<file path="config.mk">
export PLATFORM = ihp-sg13g2
export DESIGN_NAME = seq_detect_param
export DESIGN_NICKNAME = d
export VERILOG_FILES = /design/src/rtl/seq_detect_param.sv
export SDC_FILE = /design/constraint.sdc
export NUM_CORES = 1
export LEC_CHECK = 0
export BUFFER_PORTS_ARGS = -buffer_cell sg13g2_buf_2
export CAP_MARGIN = 20
export CORE_MARGIN = 20
export CORE_UTILIZATION = 56
export CTS_CLUSTER_SIZE = 6
export DETAILED_ROUTE_END_ITERATION = 16
export GPL_TIMING_DRIVEN = 0
export HOLD_SLACK_MARGIN = 0.12
export PLACE_DENSITY_LB_ADDON = 0.12
export SKIP_CTS_REPAIR_TIMING = 1
export SYNTH_ARGS = -nofsm -noshare
export SYNTH_HDL_FRONTEND = slang
export SYNTH_SLANG_ARGS = --single-unit
</file>
<file path="constraint.sdc">
create_clock -name clk -period 1.2 [get_ports clk]
set_input_delay 0.12 -clock clk [delete_from_list [all_inputs] [get_ports clk]]
set_output_delay 0.12 -clock clk [all_outputs]
set_load 0.02 [all_outputs]
</file>
<file path="src/rtl/seq_detect_param.sv">
// Programmable serial pattern detector with overlap/non-overlap modes and a saturating match counter.
// Optional per-bit compare mask when SEQ_DETECT_MASK_EN is defined (adds port cfg_mask).
//
// state | meaning
// FILL  | fewer than L valid bits in the history, no compare possible
// HUNT  | history holds L valid bits, compare on every accepted bit
module seq_detect_param #(
   parameter int LEN   = 5,
   parameter int CNT_W = 8,
   parameter int LW    = $clog2(LEN + 1)
) (
   input  logic             clk,
   input  logic             reset,
   input  logic [LEN-1:0]   cfg_pattern,
   input  logic [LW-1:0]    cfg_len,
   input  logic             cfg_overlap,
   input  logic             cfg_load,
`ifdef SEQ_DETECT_MASK_EN
   input  logic [LEN-1:0]   cfg_mask,
`endif
   input  logic             din_valid,
   input  logic             din,
   input  logic             cnt_clr,
   output logic             seen,
   output logic             armed,
   output logic [CNT_W-1:0] match_count
);

   typedef enum logic {FILL = 1'b0, HUNT = 1'b1} state_t;

   localparam logic [LW-1:0] LEN_LW = LW'(LEN);

   state_t           state_q, state_d;
   logic [LEN-1:0]   pat_q;
   logic [LEN-1:0]   cmp_mask;
   logic [LEN-1:0]   hist_q, hist_d, hist_sh;
   logic [LEN-1:0]   len_mask;
   logic [LW-1:0]    len_q, len_cfg;
   logic [LW-1:0]    fill_q, fill_d, fill_sh;
   logic             ovl_q;
   logic             seen_q, seen_d;
   logic             match;
   logic [CNT_W-1:0] cnt_d;

   // Out-of-range lengths fall back to the full pattern width.
   assign len_cfg = ((cfg_len == '0) || (cfg_len > LEN_LW)) ? LEN_LW : cfg_len;

`ifdef SEQ_DETECT_MASK_EN
   logic [LEN-1:0] mask_q;
   assign cmp_mask = mask_q;
`else
   assign cmp_mask = {LEN{1'b1}};
`endif

   always_comb begin
      state_d  = state_q;
      hist_d   = hist_q;
      fill_d   = fill_q;
      seen_d   = 1'b0;
      cnt_d    = match_count;
      len_mask = '0;
      for (int i = 0; i < LEN; i++) begin
         len_mask[i] = (i < int'(len_q));
      end
      hist_sh = {hist_q[LEN-2:0], din};
      fill_sh = (fill_q >= len_q) ? len_q : fill_q + 1'b1;
      match   = din_valid && !cfg_load && (fill_sh >= len_q) &&
                (((hist_sh ^ pat_q) & len_mask & cmp_mask) == '0);

      if (cfg_load) begin
         state_d = FILL;
         hist_d  = '0;
         fill_d  = '0;
      end else if (din_valid) begin
         hist_d  = hist_sh;
         fill_d  = fill_sh;
         state_d = (fill_sh >= len_q) ? HUNT : FILL;
         if (match) begin
            seen_d = 1'b1;
            // Non-overlap: the completing bit is consumed, restart filling from empty.
            if (!ovl_q) begin
               state_d = FILL;
               hist_d  = '0;
               fill_d  = '0;
            end
         end
      end

      if (cnt_clr) begin
         cnt_d = match ? CNT_W'(1) : '0;
      end else if (match && (match_count != {CNT_W{1'b1}})) begin
         cnt_d = match_count + 1'b1;
      end
   end

   always_ff @(posedge clk) begin
      if (reset || cfg_load) begin
         pat_q <= cfg_pattern;
         len_q <= len_cfg;
         ovl_q <= cfg_overlap;
`ifdef SEQ_DETECT_MASK_EN
         mask_q <= cfg_mask;
`endif
      end
      if (reset) begin
         state_q     <= FILL;
         hist_q      <= '0;
         fill_q      <= '0;
         seen_q      <= 1'b0;
         match_count <= '0;
      end else begin
         state_q     <= state_d;
         hist_q      <= hist_d;
         fill_q      <= fill_d;
         seen_q      <= seen_d;
         match_count <= cnt_d;
      end
   end

   assign seen  = seen_q;
   assign armed = (state_q == HUNT);

endmodule

</file>
<file path="ihp-sg13g2_excerpts/config.mk">
# From ihp-sg13g2/config.mk (excerpt)
# A value set with ?= is a default, which the design's own settings replace.
export DONT_USE_CELLS += \
sg13g2_lgcp_1 \
sg13g2_sighold \
sg13g2_slgcp_1 \
sg13g2_dfrbp_2
export CORE_MARGIN ?= 17.5
export PLACE_DENSITY ?= 0.65
export MIN_ROUTING_LAYER    ?= Metal2
export MAX_ROUTING_LAYER    ?= Metal5
</file>
<file path="ihp-sg13g2_excerpts/tech.lef">
# From ihp-sg13g2/lef/sg13g2_tech.lef (excerpt)
LAYER Metal2
  TYPE ROUTING ;
  DIRECTION VERTICAL ;
  PITCH 0.48 ;
  WIDTH 0.20 ;
END Metal2
LAYER Metal3
  TYPE ROUTING ;
  DIRECTION HORIZONTAL ;
  PITCH 0.42 ;
  WIDTH 0.20 ;
END Metal3
LAYER Metal4
  TYPE ROUTING ;
  DIRECTION VERTICAL ;
  PITCH 0.48 ;
  WIDTH 0.20 ;
END Metal4
LAYER Metal5
  TYPE ROUTING ;
  DIRECTION HORIZONTAL ;
  PITCH 0.42 ;
  WIDTH 0.20 ;
END Metal5
# From ihp-sg13g2/lef/sg13g2_stdcell.lef (excerpt)
SITE CoreSite
  CLASS CORE ;
  SIZE 0.48 BY 3.78 ;
END CoreSite
</file>
<file path="ihp-sg13g2_excerpts/setRC.tcl">
# From ihp-sg13g2/setRC.tcl (excerpt)
# kohm/um and pF/um, for estimates until the routed wires are extracted.
set_layer_rc -layer Metal2 -resistance 2.53519E-03 -capacitance 1.69121E-04
set_layer_rc -layer Metal3 -resistance 1.54329E-03 -capacitance 1.82832E-04
set_layer_rc -layer Metal4 -resistance 6.31424E-04 -capacitance 1.66454E-04
set_layer_rc -layer Metal5 -resistance 6.84051E-04 -capacitance 8.57431E-05
set_wire_rc -signal -resistance 2.07259E-03 -capacitance 1.73072E-04
set_wire_rc -clock -resistance 2.48603E-03 -capacitance 1.44812E-04
</file>
<file path="ihp-sg13g2_excerpts/cells.lib">
/* Parts of the Liberty data used for synthesis and timing (excerpt, values as in the source). It
   holds, for a selection of cell families, the type with the most total area after synthesis of run
   1. Some cells of the worst setup path after layout of run 1 are included. Some of that path's
   arcs have their delay table, with only the index points near the path's slews and loads. Of an
   arc's conditions, only those that set its delay on the path are kept. Everything else is left
   out. */
/* ihp-sg13g2/lib/sg13g2_stdcell_typ_1p20V_25C.lib */
library (sg13g2_stdcell_typ_1p20V_25C) {
  delay_model : table_lookup;
  capacitive_load_unit (1,pf);
  leakage_power_unit : "1pW";
  time_unit : "1ns";
  voltage_unit : "1V";
  nom_temperature : 25;
  nom_voltage : 1.2;
  operating_conditions (sg13g2_stdcell_typ_1p20V_25C) {
    process : 1;
    temperature : 25;
    voltage : 1.2;
  }
  lu_table_template (TIMING_DELAY_7x7ds1) {
    variable_1 : input_net_transition;
    variable_2 : total_output_net_capacitance;
  }
  cell (sg13g2_a221oi_1) {
    area : 14.5152;
    pin (Y) {
      direction : "output";
      function : "!((A1*A2)+(B1*B2)+C1)";
      timing () {
        related_pin : "A1";
        timing_sense : negative_unate;
        timing_type : combinational;
        when : "(A2 * B1 * !B2 * !C1)";
        cell_rise (TIMING_DELAY_7x7ds1) {
          index_1 ("0.0186, 0.0966");
          index_2 ("0.001, 0.0234");
          values ( \
            "0.10679, 0.30735", \
            "0.135137, 0.3378" \
          );
        }
      }
    }
    pin (A1) {
      direction : "input";
      capacitance : 0.00296655;
    }
    pin (A2) {
      direction : "input";
      capacitance : 0.00300247;
    }
    pin (B1) {
      direction : "input";
      capacitance : 0.00292453;
    }
    pin (B2) {
      direction : "input";
      capacitance : 0.00302059;
    }
    pin (C1) {
      direction : "input";
      capacitance : 0.0028559;
    }
  }
  cell (sg13g2_buf_8) {
    area : 23.5872;
    pin (X) {
      direction : "output";
      function : "A";
      timing () {
        related_pin : "A";
        timing_sense : positive_unate;
        timing_type : combinational;
        cell_rise (TIMING_DELAY_7x7ds1) {
          index_1 ("0.174, 0.3294, 0.6408");
          index_2 ("0.001, 0.1872");
          values ( \
            "0.118276, 0.194256", \
            "0.153844, 0.234287", \
            "0.202884, 0.292883" \
          );
        }
      }
    }
    pin (A) {
      direction : "input";
      capacitance : 0.00856578;
    }
  }
  cell (sg13g2_dfrbpq_1) {
    area : 48.9888;
    cell_leakage_power : 510.516;
    pin (Q) {
      direction : "output";
      function : "IQ";
    }
    pin (CLK) {
      direction : "input";
      capacitance : 0.00276968;
    }
    pin (D) {
      direction : "input";
      capacitance : 0.00141962;
    }
    pin (RESET_B) {
      direction : "input";
      capacitance : 0.00508666;
    }
    ff (IQ,IQN) {
      clear : "RESET_B'";
      clocked_on : "CLK";
      next_state : "D";
    }
  }
  cell (sg13g2_dfrbpq_2) {
    area : 50.8032;
    pin (Q) {
      direction : "output";
      function : "IQ";
      timing () {
        related_pin : "CLK";
        timing_sense : non_unate;
        timing_type : rising_edge;
        cell_rise (TIMING_DELAY_7x7ds1) {
          index_1 ("0.0186, 0.0966, 0.174");
          index_2 ("0.001, 0.0468, 0.078");
          values ( \
            "0.167479, 0.239245, 0.282804", \
            "0.205028, 0.276785, 0.320311", \
            "0.230715, 0.302456, 0.345941" \
          );
        }
      }
    }
    pin (CLK) {
      direction : "input";
      capacitance : 0.00277906;
    }
    pin (D) {
      direction : "input";
      capacitance : 0.00142328;
    }
    pin (RESET_B) {
      direction : "input";
      capacitance : 0.00513072;
    }
    ff (IQ,IQN) {
      clear : "RESET_B'";
      clocked_on : "CLK";
      next_state : "D";
    }
  }
  cell (sg13g2_mux2_1) {
    area : 18.144;
    cell_leakage_power : 246.339;
    pin (X) {
      direction : "output";
      function : "(!S*A0)+(S*A1)";
      timing () {
        related_pin : "S";
        timing_sense : negative_unate;
        timing_type : combinational;
        when : "(A0 * !A1)";
        cell_fall (TIMING_DELAY_7x7ds1) {
          index_1 ("0.0186, 0.0966");
          index_2 ("0.001, 0.0234");
          values ( \
            "0.138607, 0.204684", \
            "0.171992, 0.237997" \
          );
        }
      }
    }
    pin (A0) {
      direction : "input";
      capacitance : 0.00278055;
    }
    pin (A1) {
      direction : "input";
      capacitance : 0.00288461;
    }
    pin (S) {
      direction : "input";
      capacitance : 0.00505031;
    }
  }
  cell (sg13g2_nand2_1) {
    area : 7.2576;
    pin (Y) {
      direction : "output";
      function : "!(A*B)";
      timing () {
        related_pin : "B";
        timing_sense : negative_unate;
        timing_type : combinational;
        cell_fall (TIMING_DELAY_7x7ds1) {
          index_1 ("0.0966, 0.174");
          index_2 ("0.001, 0.0234");
          values ( \
            "0.0596944, 0.16506", \
            "0.0739712, 0.196359" \
          );
        }
      }
    }
    pin (A) {
      direction : "input";
      capacitance : 0.00288593;
    }
    pin (B) {
      direction : "input";
      capacitance : 0.00297812;
    }
  }
  cell (sg13g2_nand2b_2) {
    area : 14.5152;
    pin (Y) {
      direction : "output";
      function : "!(!A_N*B)";
      timing () {
        related_pin : "A_N";
        timing_sense : positive_unate;
        timing_type : combinational;
        cell_rise (TIMING_DELAY_7x7ds1) {
          index_1 ("0.0186, 0.0966");
          index_2 ("0.001, 0.0468");
          values ( \
            "0.0679004, 0.13623", \
            "0.107314, 0.176272" \
          );
        }
      }
    }
    pin (A_N) {
      direction : "input";
      capacitance : 0.00219968;
    }
    pin (B) {
      direction : "input";
      capacitance : 0.00561566;
    }
  }
  cell (sg13g2_nand3_1) {
    area : 9.072;
    cell_leakage_power : 87.1848;
    pin (Y) {
      direction : "output";
      function : "!(A*B*C)";
    }
    pin (A) {
      direction : "input";
      capacitance : 0.00287977;
    }
    pin (B) {
      direction : "input";
      capacitance : 0.00300949;
    }
    pin (C) {
      direction : "input";
      capacitance : 0.00297917;
    }
  }
  cell (sg13g2_xor2_1) {
    area : 14.5152;
    pin (X) {
      direction : "output";
      function : "(A^B)";
      timing () {
        related_pin : "B";
        timing_sense : positive_unate;
        timing_type : combinational;
        when : "!A";
        cell_rise (TIMING_DELAY_7x7ds1) {
          index_1 ("0.0186, 0.0966");
          index_2 ("0.001, 0.0234");
          values ( \
            "0.0748588, 0.203347", \
            "0.106176, 0.236836" \
          );
        }
      }
    }
    pin (A) {
      direction : "input";
      capacitance : 0.00574527;
    }
    pin (B) {
      direction : "input";
      capacitance : 0.00513561;
    }
  }
}
</file>
-- Use of the excerpt's cells after synthesis of run 1
- instances and area (cell type ; number ; area (um^2)):
    dfrbpq_1 ; 26 ; 1273.7
    mux2_1 ; 11 ; 199.6
    nand3_1 ; 15 ; 136.1
    xor2_1 ; 4 ; 58.1
    nand2_1 ; 7 ; 50.8
    a221oi_1 ; 2 ; 29.0
    nand2b_2 ; 2 ; 29.0
    buf_8 ; 1 ; 23.6
    types not in the excerpt (22) ; 88 ; 838.3
    total ; 156 ; 2638.1

-- Cell delays on the worst setup path of the routed design of run 1
Extracted parasitics: loads include the wires, and delays are computed at the effective capacitance, not at the whole load.
- path kind: register to register
- launch clock arrival: 0.1910 ns
- arcs (cell type ; arc ; edges ; wire delay to the input (ns) ; slew at the input (ns) ; fanout ; load capacitance (pF) ; arc delay (ns)):
    dfrbpq_2 ; CLK to Q ; rise to rise ; 0.0000 ; 0.0685 ; 3 ; 0.0127 ; 0.2098
    xor2_1 ; B to X ; rise to rise ; 0.0001 ; 0.0394 ; 2 ; 0.0118 ; 0.1451
    nand2_1 ; B to Y ; rise to fall ; 0.0002 ; 0.1209 ; 1 ; 0.0100 ; 0.1083
    a221oi_1 ; A1 to Y ; fall to rise ; 0.0002 ; 0.0760 ; 2 ; 0.0177 ; 0.2785
    buf_8 ; A to X ; rise to rise ; 0.0004 ; 0.2780 ; 2 ; 0.0296 ; 0.1541
    buf_16 ; A to X ; rise to rise ; 0.0006 ; 0.0392 ; 7 ; 0.0307 ; 0.0718
    nand2b_2 ; A_N to Y ; rise to rise ; 0.0001 ; 0.0223 ; 3 ; 0.0147 ; 0.0902
    mux2_1 ; S to X ; rise to fall ; 0.0002 ; 0.0493 ; 1 ; 0.0036 ; 0.1594
- arrival time: 1.4098 ns
- data required time: 1.2866 ns
- path slack: -0.1232 ns

==> impl_metrics.py, run 1 <==
metrics = {
    "run_status": {
        "status": "finished with violations",
        "violations": "setup timing",
    },
    "finish": {
        "multi_input_area_um2": 1280,
        "seq_area_um2": 1300,
        "num-fill-cells": 182,
        "nets": 257,
        "num_antenna_cells": 0,
        "drive_above_1_share": 0.236,
        "syn_to_final_growth_pct": 33.8,
        "stdcell_area_um2": 3530,
        "finalNonFillerCells": 242,
    },
    "grt": {
        "grt-ovfl-total": 0,
        "grt_pass1_wl_um": 7870,
        "grt_pass1_vias": 1291,
        "grt_util_all_layers": 0.0579,
        "antenna_found_initial": 0,
        "grt_start_max_net_pins": 9,
    },
    "worst_setup_path": {
        "cp-end-kind": "register",
        "reg2reg_slack_ns": -0.12,
        "reg2reg_depth": 7,
        "path_delay_family": "compound AO/OA/AOI/OAI gates",
        "critPathLaunchType": "register",
        "critPathRequiredTime_ns": 1.29,
        "cp_cell_sequence": "xor2_1, nand2_1, a221oi_1, buf_8, buf_16, nand2b_2, mux2_1",
        "reg2reg_from": "hist_q[1]",
        "r2r_end": "match_count[0]",
        "crit_fanout": 7,
        "crit_type": "reg2reg",
        "slowest_delay_ns": 0.28,
        "critPathLaunch": "hist_q[1]",
        "cp_data_arrival_time_ns": 1.41,
        "cp_slowest_cell": "a221oi_1",
        "crit_buf_inv": 2,
    },
    "yosys": {
        "synth_comb_area_leader": "simple AND/OR/NAND/NOR gates",
        "seq_area_frac_synth": 0.483,
        "synth_cells": 156,
        "ys_seq_elements": 26,
        "synth_most_common_cell": "dfrbpq_1",
        "yosysTopAreaCellShare": 0.483,
        "synth-compound-area-share": 0.0935,
        "muxShareOfSynthArea": 0.0757,
        "synth_xor_area_frac": 0.0330,
        "synth_area_um2": 2640,
        "synth_top_cells_by_count": "dfrbpq_1, nand3_1, o21ai_1, mux2_1, nor3_1",
        "yosysTopAreaCell": "dfrbpq_1",
        "synthFlopType": "dfrbpq_1",
        "synthTopCellsByArea": "dfrbpq_1, mux2_1, nand3_1, o21ai_1, nor3_1",
        "synth_warnings": 1,
        "synth.distinct_cells": 30,
        "syn_avg_cell_area_um2": 16.9,
        "synthSimpleGateAreaFrac": 0.275,
    },
    "floorplan": {
        "die_w_um": 109,
        "core_area_um2": 4380,
        "fp.dieH_um": 109,
        "tapCellCount": 0,
        "rows": 17,
        "io_pins": 25,
        "initial_core_util": 0.602,
        "dieArea_um2": 11800,
    },
    "routing": {
        "drtIter0Drc": 103,
        "wl_metal3_um": 2170,
        "ant_nets": 0,
        "remaining_drc_errors": 0,
        "vias": 1431,
        "wire_per_inst_um": 21.9,
        "metal4_length_um": 355,
        "via_per_inst": 5.91,
        "metal2_length_um": 2770,
        "top_layer": "Metal4",
        "dr.pass1.iters": 4,
        "finalWirelength_um": 5300,
    },
    "pwr": {
        "vdd_ir_drop_max_mv": 4.78,
        "switchingPower_mw": 0.293,
        "leakagePower_nw": 76.0,
        "p_per_area_nw_per_um2": 482,
        "p_int_mw": 1.41,
        "p_clk_frac": 0.151,
        "swShare": 0.172,
        "p_seq_frac": 0.711,
        "total_power_mw": 1.70,
        "pwr-share-comb": 0.138,
    },
    "placed_design": {
        "dp.final_hpwl_um": 3810,
        "globalplace.congestion": 0.519,
        "numPortBuffers": 23,
        "dpl-instance-area_um2": 3070,
        "dp_cells": 210,
    },
    "timing": {
        "fin_crit_sh": 1.10,
        "rsz0062_at_grt": "yes",
        "fin_skew_ns": 0.00586,
        "setup_ws_ns": -0.123,
        "worst_pin_slew_ns": 0.299,
        "drv_fanout": 0,
        "drv_slew": 0,
        "period_needed_ns": 1.32,
        "max_clock_freq_ghz": 0.756,
        "max_slew_margin": 0.881,
        "setup-violations-final": 17,
        "final_hold_viol_count": 0,
    },
    "cts": {
        "tritoncts": "done",
        "clock-root-buffer": "buf_2",
        "max-clock-path-buffers": 2,
        "clk_pin_slew_worst_paths_ns": 0.07,
        "h-tree-depth": 2,
        "numCtsBuffers": 5,
        "insertion_delay_ns": 0.20,
        "cts.sinks": 26,
    },
    "job": {
        "max_cap_violations": 0,
    },
    "min_path": {
        "hp-class": "in2reg",
        "worst_hold_path.endpoint": "fill_q[1]",
        "min_path_cells": 3,
        "worstHoldStart": "din_valid",
    },
}
[area by class of cell]
cell class | instances | area share
Clock buffer | 5 | 0.0128
Multi-Input combinational cell | 117 | 0.363
Sequential cell | 26 | 0.367
Clock inverter | 2 | 0.00308
Tie cell | 26 | 0.0534
Inverter | 7 | 0.0108
Buffer | 5 | 0.0170
Timing Repair Buffer | 54 | 0.173
[routing by layer]
layer,GRT usage,vias to the layer above
Metal1,-,723
Metal2,0.151,647
Metal3,0.0887,61
Metal4,0,0
Metal5,0,-
[tightest hold or removal path: stages]
cell	delay [ns]
buf_4	0.06
nand4_1	0.04
o21ai_1	0.07
[sequential cells by signal (all words and copies together), names as in the netlist]
name and cells:
len_q 3, ovl_q 1, fill_q 3, seen 1, armed 1, hist_q 4
match_count 8, pat_q 5
[through the flow]
step | hold slack (ns) | utilization | TNS [ns] | worst slack (ns)
after global placement | 0.261 | 0.691 | -0.364 | -0.0448
after detailed placement | 0.274 | 0.701 | -1.81 | -0.220
after floorplan | 0.178 | - | 0 | 0.0606
final | 0.142 | 0.806 | -0.951 | -0.123
after CTS | 0.0591 | 0.714 | -2.08 | -0.240
after global routing | 0.139 | 0.806 | -2.13 | -0.188
[worst max path at each step]
stage	to	slack [ns]	cells after the start
global route	match_count[6]	-0.19	8
finish	match_count[0]	-0.12	7
floorplan	match_count[0]	0.06	6
CTS	match_count[0]	-0.24	7
detailed placement	match_count[0]	-0.22	7
global placement	fill_q[0]	-0.04	5
[power by group through the flow]
| stage | registers [mW] | clock network [mW] | logic [mW] |
|---|---|---|---|
| final | 1.21 | 0.257 | 0.236 |
| after floorplan | 1.22 | 0 | 0.109 |
| after CTS | 1.20 | 0.264 | 0.156 |
| after detailed placement | 1.23 | 0 | 0.156 |
| after global placement | 1.22 | 0 | 0.145 |
| after global routing | 1.21 | 0.296 | 0.254 |
[placed cells by master (no fill, tap or decap), drive strengths merged, types with 7 or more instances in the layout]
cell          n
tiehi        26
mux2         11
dlygate4sd3  13
nand2         7
buf          51
nand3        15
nor2         10
o21ai        14
a21oi        10
inv           9
dfrbpq       26
nor3         11
[logic make-up (layout without fill, tap and decap cells)]
| group | Yosys count | in the layout |
|---|---|---|
| AOI/OAI and AO/OA | 26 | 26 |
| xor gates and xnor gates | 6 | 6 |
| buffers and inverters | 12 | 73 |
| DFF | 26 | 26 |
| muxes | 11 | 11 |
| other | 1 | 26 |
| and+or+nand+nor | 74 | 74 |
Note: power is estimated with default switching activity, not from simulation.
==> run 2: changes to the inputs <==
PLACE_DENSITY = 0.77   (was not set)
PLACE_DENSITY_LB_ADDON = not set   (was 0.12)
==> run 2 against run 1 <==
Compared with the run above:
- the flow still finishes with violations (setup timing)
- core utilization fell by 0.54 points
- register-to-register slack improved by 0.08 ns
- wire length fell by 4.9%
- clock skew is 0.0015 ns lower
- sequential cell count unchanged
- combinational power shrank 5%
- cell area shrank 0.67%
- non-clock buffer count grew 3
- clock power is 2% higher
- critical endpoint unchanged
- highest routed layer unchanged
==> impl_metrics.py, run 2 (synthesis gave the netlist of run 1 again) <==
metrics = {
    "placed_design": {
        "numPortBuffers": 23,
        "dpl-instance-area_um2": 3070,
        "place_ws_ns": -0.243,
        "dp.final_hpwl_um": 3660,
        "globalplace.congestion": 0.523,
    },
    "timing": {
        "max_slew_margin": 0.905,
        "setup_ws_ns": -0.0418,
        "fin_skew_ns": 0.00440,
        "whs_ns": 0.189,
        "fin_setup_tns_ns": -0.133,
        "rsz0062_at_grt": "yes",
        "drv_fanout": 0,
        "worst_pin_slew_ns": 0.239,
        "period_needed_ns": 1.24,
        "max_clock_freq_ghz": 0.805,
        "setup-violations-final": 5,
        "fin_crit_sh": 1.03,
        "drv_slew": 0,
        "final_hold_viol_count": 0,
    },
    "pwr": {
        "swShare": 0.172,
        "leakagePower_nw": 76.6,
        "p_per_area_nw_per_um2": 482,
        "pwr-share-comb": 0.133,
        "switchingPower_mw": 0.290,
        "p_seq_frac": 0.712,
        "vdd_ir_drop_max_mv": 4.66,
        "p_int_mw": 1.40,
        "p_clk_frac": 0.154,
    },
    "floorplan": {
        "dieArea_um2": 11800,
        "core_area_um2": 4380,
        "die_w_um": 109,
        "initial_core_util": 0.602,
        "fp.dieH_um": 109,
        "tapCellCount": 0,
        "io_pins": 25,
        "rows": 17,
    },
    "cts": {
        "max-clock-path-buffers": 2,
        "insertion_delay_ns": 0.20,
        "h-tree-depth": 2,
        "clk_pin_slew_worst_paths_ns": 0.07,
        "tritoncts": "done",
        "numCtsBuffers": 5,
        "clock-root-buffer": "buf_2",
        "cts.sinks": 26,
    },
    "finish": {
        "drive_above_1_share": 0.188,
        "nets": 260,
        "num_antenna_cells": 0,
        "largest_register": "match_count",
        "num-fill-cells": 183,
        "stdcell_area_um2": 3510,
        "largestRegisters": "match_count: 8 flops, pat_q: 5 flops, hist_q: 4 flops",
        "syn_to_final_growth_pct": 32.9,
        "layout_commonest_cell": "buf_2",
        "final_cell_mix": "buf_2, tiehi, dfrbpq_1, buf_1, nand3_1",
        "largest_reg_flops": 8,
        "utilization": 0.801,
    },
    "routing": {
        "drtIter0Drc": 118,
        "wire_per_inst_um": 20.6,
        "finalWirelength_um": 5040,
        "vias": 1365,
        "remaining_drc_errors": 0,
        "via_per_inst": 5.57,
        "ant_nets": 0,
        "dr.pass1.iters": 4,
    },
    "worst_setup_path": {
        "critPathLaunchType": "register",
        "crit_fanout": 7,
        "reg2reg_from": "hist_q[1]",
        "critPathLaunch": "hist_q[1]",
        "crit_type": "reg2reg",
        "cp_data_arrival_time_ns": 1.34,
        "cp-end-kind": "register",
        "critPathRequiredTime_ns": 1.29,
    },
    "min_path": {
        "hp-class": "in2reg",
        "worstHoldStart": "reset",
    },
    "grt": {
        "grt_start_max_net_pins": 9,
        "grt_pass1_vias": 1270,
        "gr-max-usage-layer": "Metal2",
        "grt_util_metal4": 0,
        "grt_util_metal2": 0.136,
        "antenna_found_initial": 0,
        "grt-ovfl-total": 0,
        "grt_util_all_layers": 0.0551,
        "grt_pass1_wl_um": 7460,
        "use_metal3": 0.0905,
    },
    "job": {
        "max_cap_violations": 0,
    },
    "run_status": {
        "status": "finished with violations",
        "violations": "setup timing",
    },
}
==> run 2: through the flow <==
step           std cells  power (mW)
2_1_floorplan        181        1.33
3_3_place_gp         204        1.37
3_5_place_dp         210        1.38
4_1_cts              217        1.63
5_1_grt              245        1.75
6_report             245        1.69
==> run 2: area by class of cell <==
type / instances / area, um2 / area share
sequential: 26 / 1280 / 0.365
clock inverter: 2 / 10.9 / 0.00310
multi-input combinational: 117 / 1270 / 0.361
buffer: 5 / 59.9 / 0.0171
inverter: 7 / 38.1 / 0.0109
tie: 26 / 189 / 0.0538
clock buffer: 5 / 45.4 / 0.0129
timing repair buffer: 57 / 617 / 0.176
==> run 2: worst max-delay path: stages, from the launching register on <==
cell and delay (ns):
dfrbpq_2 0.21, xor2_1 0.14, a21oi_1 0.09, a221oi_1 0.23, buf_8 0.14, buf_16 0.07
nand2b_2 0.09, mux2_1 0.16
==> run 2: per-layer routing <==
layer   up-vias  wire, um
Metal2      601      2640
Metal3       39      2230
Metal4        0       170
Metal5        -         0
Metal1      725         -
==> run 2: power groups by stage <==
stage	clock network [mW]	registers (mW)	logic, mW
2_1_floorplan	0	1.22	0.109
6_report	0.261	1.21	0.225
3_3_place_gp	0	1.22	0.144
3_5_place_dp	0	1.23	0.154
5_1_grt	0.301	1.20	0.246
4_1_cts	0.269	1.20	0.155
==> run 2: final timing paths <==
kind                         end  slack [ns]  cells after the start
setup / recovery  match_count[0]       -0.04                      7
hold / removal    match_count[0]        0.19                      3
setup reg to reg  match_count[0]       -0.04                      7
hold reg to reg            armed        0.31                      2
==> run 3: changes to the inputs <==
CORE_ASPECT_RATIO = 1.1   (was not set)
TNS_END_PERCENT = 1   (was not set)
==> run 3 against run 2 <==
Compared with the run above:
- the run still ends with setup timing unresolved
- register-to-register slack worse by 0.02 ns
- total power shrank 0.12%
- highest routed layer is now Metal5
- non-clock buffer count increased by 3
- cell area is 0.72% higher
- global-route usage up 0.41 points
- critical path depth is 2 lower
- via count rose by 4.4%
- worst hold slack got worse by 0.072 ns
==> impl_metrics.py, run 3 (synthesis gave the netlist of run 1 again) <==
metrics = {
    "run_status": {
        "status": "finished with violations",
        "violations": "setup timing",
    },
    "grt": {
        "grt_util_all_layers": 0.0592,
        "grt_pass1_wl_um": 7600,
        "grt-ovfl-total": 0,
        "grt_pass1_vias": 1288,
        "antenna_found_initial": 0,
        "grt_start_max_net_pins": 9,
    },
    "cts": {
        "h-tree-depth": 2,
        "numCtsBuffers": 5,
        "clock-root-buffer": "buf_2",
        "max-clock-path-buffers": 2,
        "cts.sinks": 26,
        "clk_pin_slew_worst_paths_ns": 0.08,
        "insertion_delay_ns": 0.21,
        "tritoncts": "done",
    },
    "worst_setup_path": {
        "path_delay_family": "simple AND/OR/NAND/NOR gates",
        "crit_buf_inv": 0,
        "cp_data_arrival_time_ns": 1.36,
        "critPathLaunchType": "register",
        "cp_slowest_cell": "or4_2",
        "slowest_delay_ns": 0.27,
        "critPathRequiredTime_ns": 1.30,
        "cp-end-kind": "register",
        "worst_path_most_repeated_cell": "nor3_1",
        "cp_cell_sequence": "nor3_1, o21ai_1, or4_2, nor3_1, mux2_1",
        "crit_type": "reg2reg",
        "crit_fanout": 8,
    },
    "pwr": {
        "vdd_ir_drop_max_mv": 3.59,
        "p_per_area_nw_per_um2": 478,
        "total_power_mw": 1.69,
        "leakagePower_nw": 76.9,
    },
    "routing": {
        "metal2_length_um": 3090,
        "dr.pass1.iters": 4,
        "metal4_length_um": 277,
        "via_per_inst": 5.75,
        "drtIter0Drc": 93,
        "finalWirelength_um": 5370,
        "wl_metal3_um": 1990,
        "wire_per_inst_um": 21.6,
        "top_layer": "Metal5",
        "ant_nets": 0,
        "vias": 1425,
        "remaining_drc_errors": 0,
    },
    "timing": {
        "final_hold_viol_count": 0,
        "fin_skew_ns": 0.00466,
        "period_needed_ns": 1.26,
        "drv_fanout": 0,
        "fin_crit_sh": 1.05,
        "drv_slew": 0,
        "rsz0062_at_grt": "yes",
        "setup_ws_ns": -0.0618,
        "worst_pin_slew_ns": 0.249,
        "fin_setup_tns_ns": -0.286,
        "setup-violations-final": 8,
        "max_clock_freq_ghz": 0.792,
        "max_slew_margin": 0.901,
    },
    "finish": {
        "nets": 263,
        "num-fill-cells": 197,
        "multi_input_area_um2": 1260,
        "drive_above_1_share": 0.190,
        "layout_commonest_cell": "buf_2",
        "finalNonFillerCells": 248,
        "final_cell_mix": "buf_2, tiehi, buf_1, dfrbpq_1, nand3_1",
        "syn_to_final_growth_pct": 33.9,
        "largest_reg_flops": 8,
        "num_antenna_cells": 0,
        "utilization": 0.795,
        "stdcell_area_um2": 3530,
        "seq_area_um2": 1280,
        "largest_register": "match_count",
        "largestRegisters": "match_count: 8 flops, pat_q: 5 flops, hist_q: 4 flops",
    },
    "job": {
        "max_cap_violations": 0,
    },
    "floorplan": {
        "die_w_um": 105,
        "rows": 18,
        "core_area_um2": 4440,
        "dieArea_um2": 11800,
        "initial_core_util": 0.594,
        "io_pins": 25,
        "tapCellCount": 0,
        "fp.dieH_um": 112,
    },
    "placed_design": {
        "dpl-instance-area_um2": 3070,
        "dp.final_hpwl_um": 3780,
        "numPortBuffers": 23,
        "dp_cells": 210,
        "globalplace.congestion": 0.487,
    },
    "min_path": {
        "hp-class": "in2reg",
    },
}
## run 3: routing by layer
layer	GRT usage	up-vias
Metal1	-	734
Metal2	0.158	636
Metal3	0.0853	52
Metal4	0.00375	3
Metal5	0	-
## run 3: path summary, 6_finish.rpt
kind | startpoint | end | slack [ns] | cells past startpoint
max reg2reg | len_q[2] | match_count[4] | -0.06 | 5
min | din | hist_q[0] | 0.12 | 3
min reg2reg | armed | armed | 0.33 | 2
max | len_q[2] | match_count[4] | -0.06 | 5
## run 3: where the power goes
| part | switching, mW | internal (mW) |
|---|---|---|
| clock network | 0.176 | 0.0889 |
| registers | 0.0198 | 1.19 |
| logic | 0.0958 | 0.123 |
## run 3: metrics by stage
step                setup slack, ns  hold WS [ns]
floorplan                    0.0606         0.178
global placement            -0.0556         0.264
detailed placement           -0.215         0.271
CTS                          -0.237        0.0382
global route                 -0.111         0.125
finish                      -0.0618         0.116
## run 3: area by class of cell
cell class | count | share of cell area
Buffer | 5 | 0.0169
Clock inverter | 2 | 0.00308
Clock buffer | 5 | 0.0128
Multi-Input combinational cell | 117 | 0.357
Timing Repair Buffer | 60 | 0.182
Sequential cell | 26 | 0.363
Tie cell | 26 | 0.0534
Inverter | 7 | 0.0108
## run 3: worst min-delay path, delay by kind of cell
kind                   cells  cell delay [ns]
AOI/OAI and AO/OA          1             0.06
and+or+nand+nor            1             0.05
buffers and inverters      1             0.06
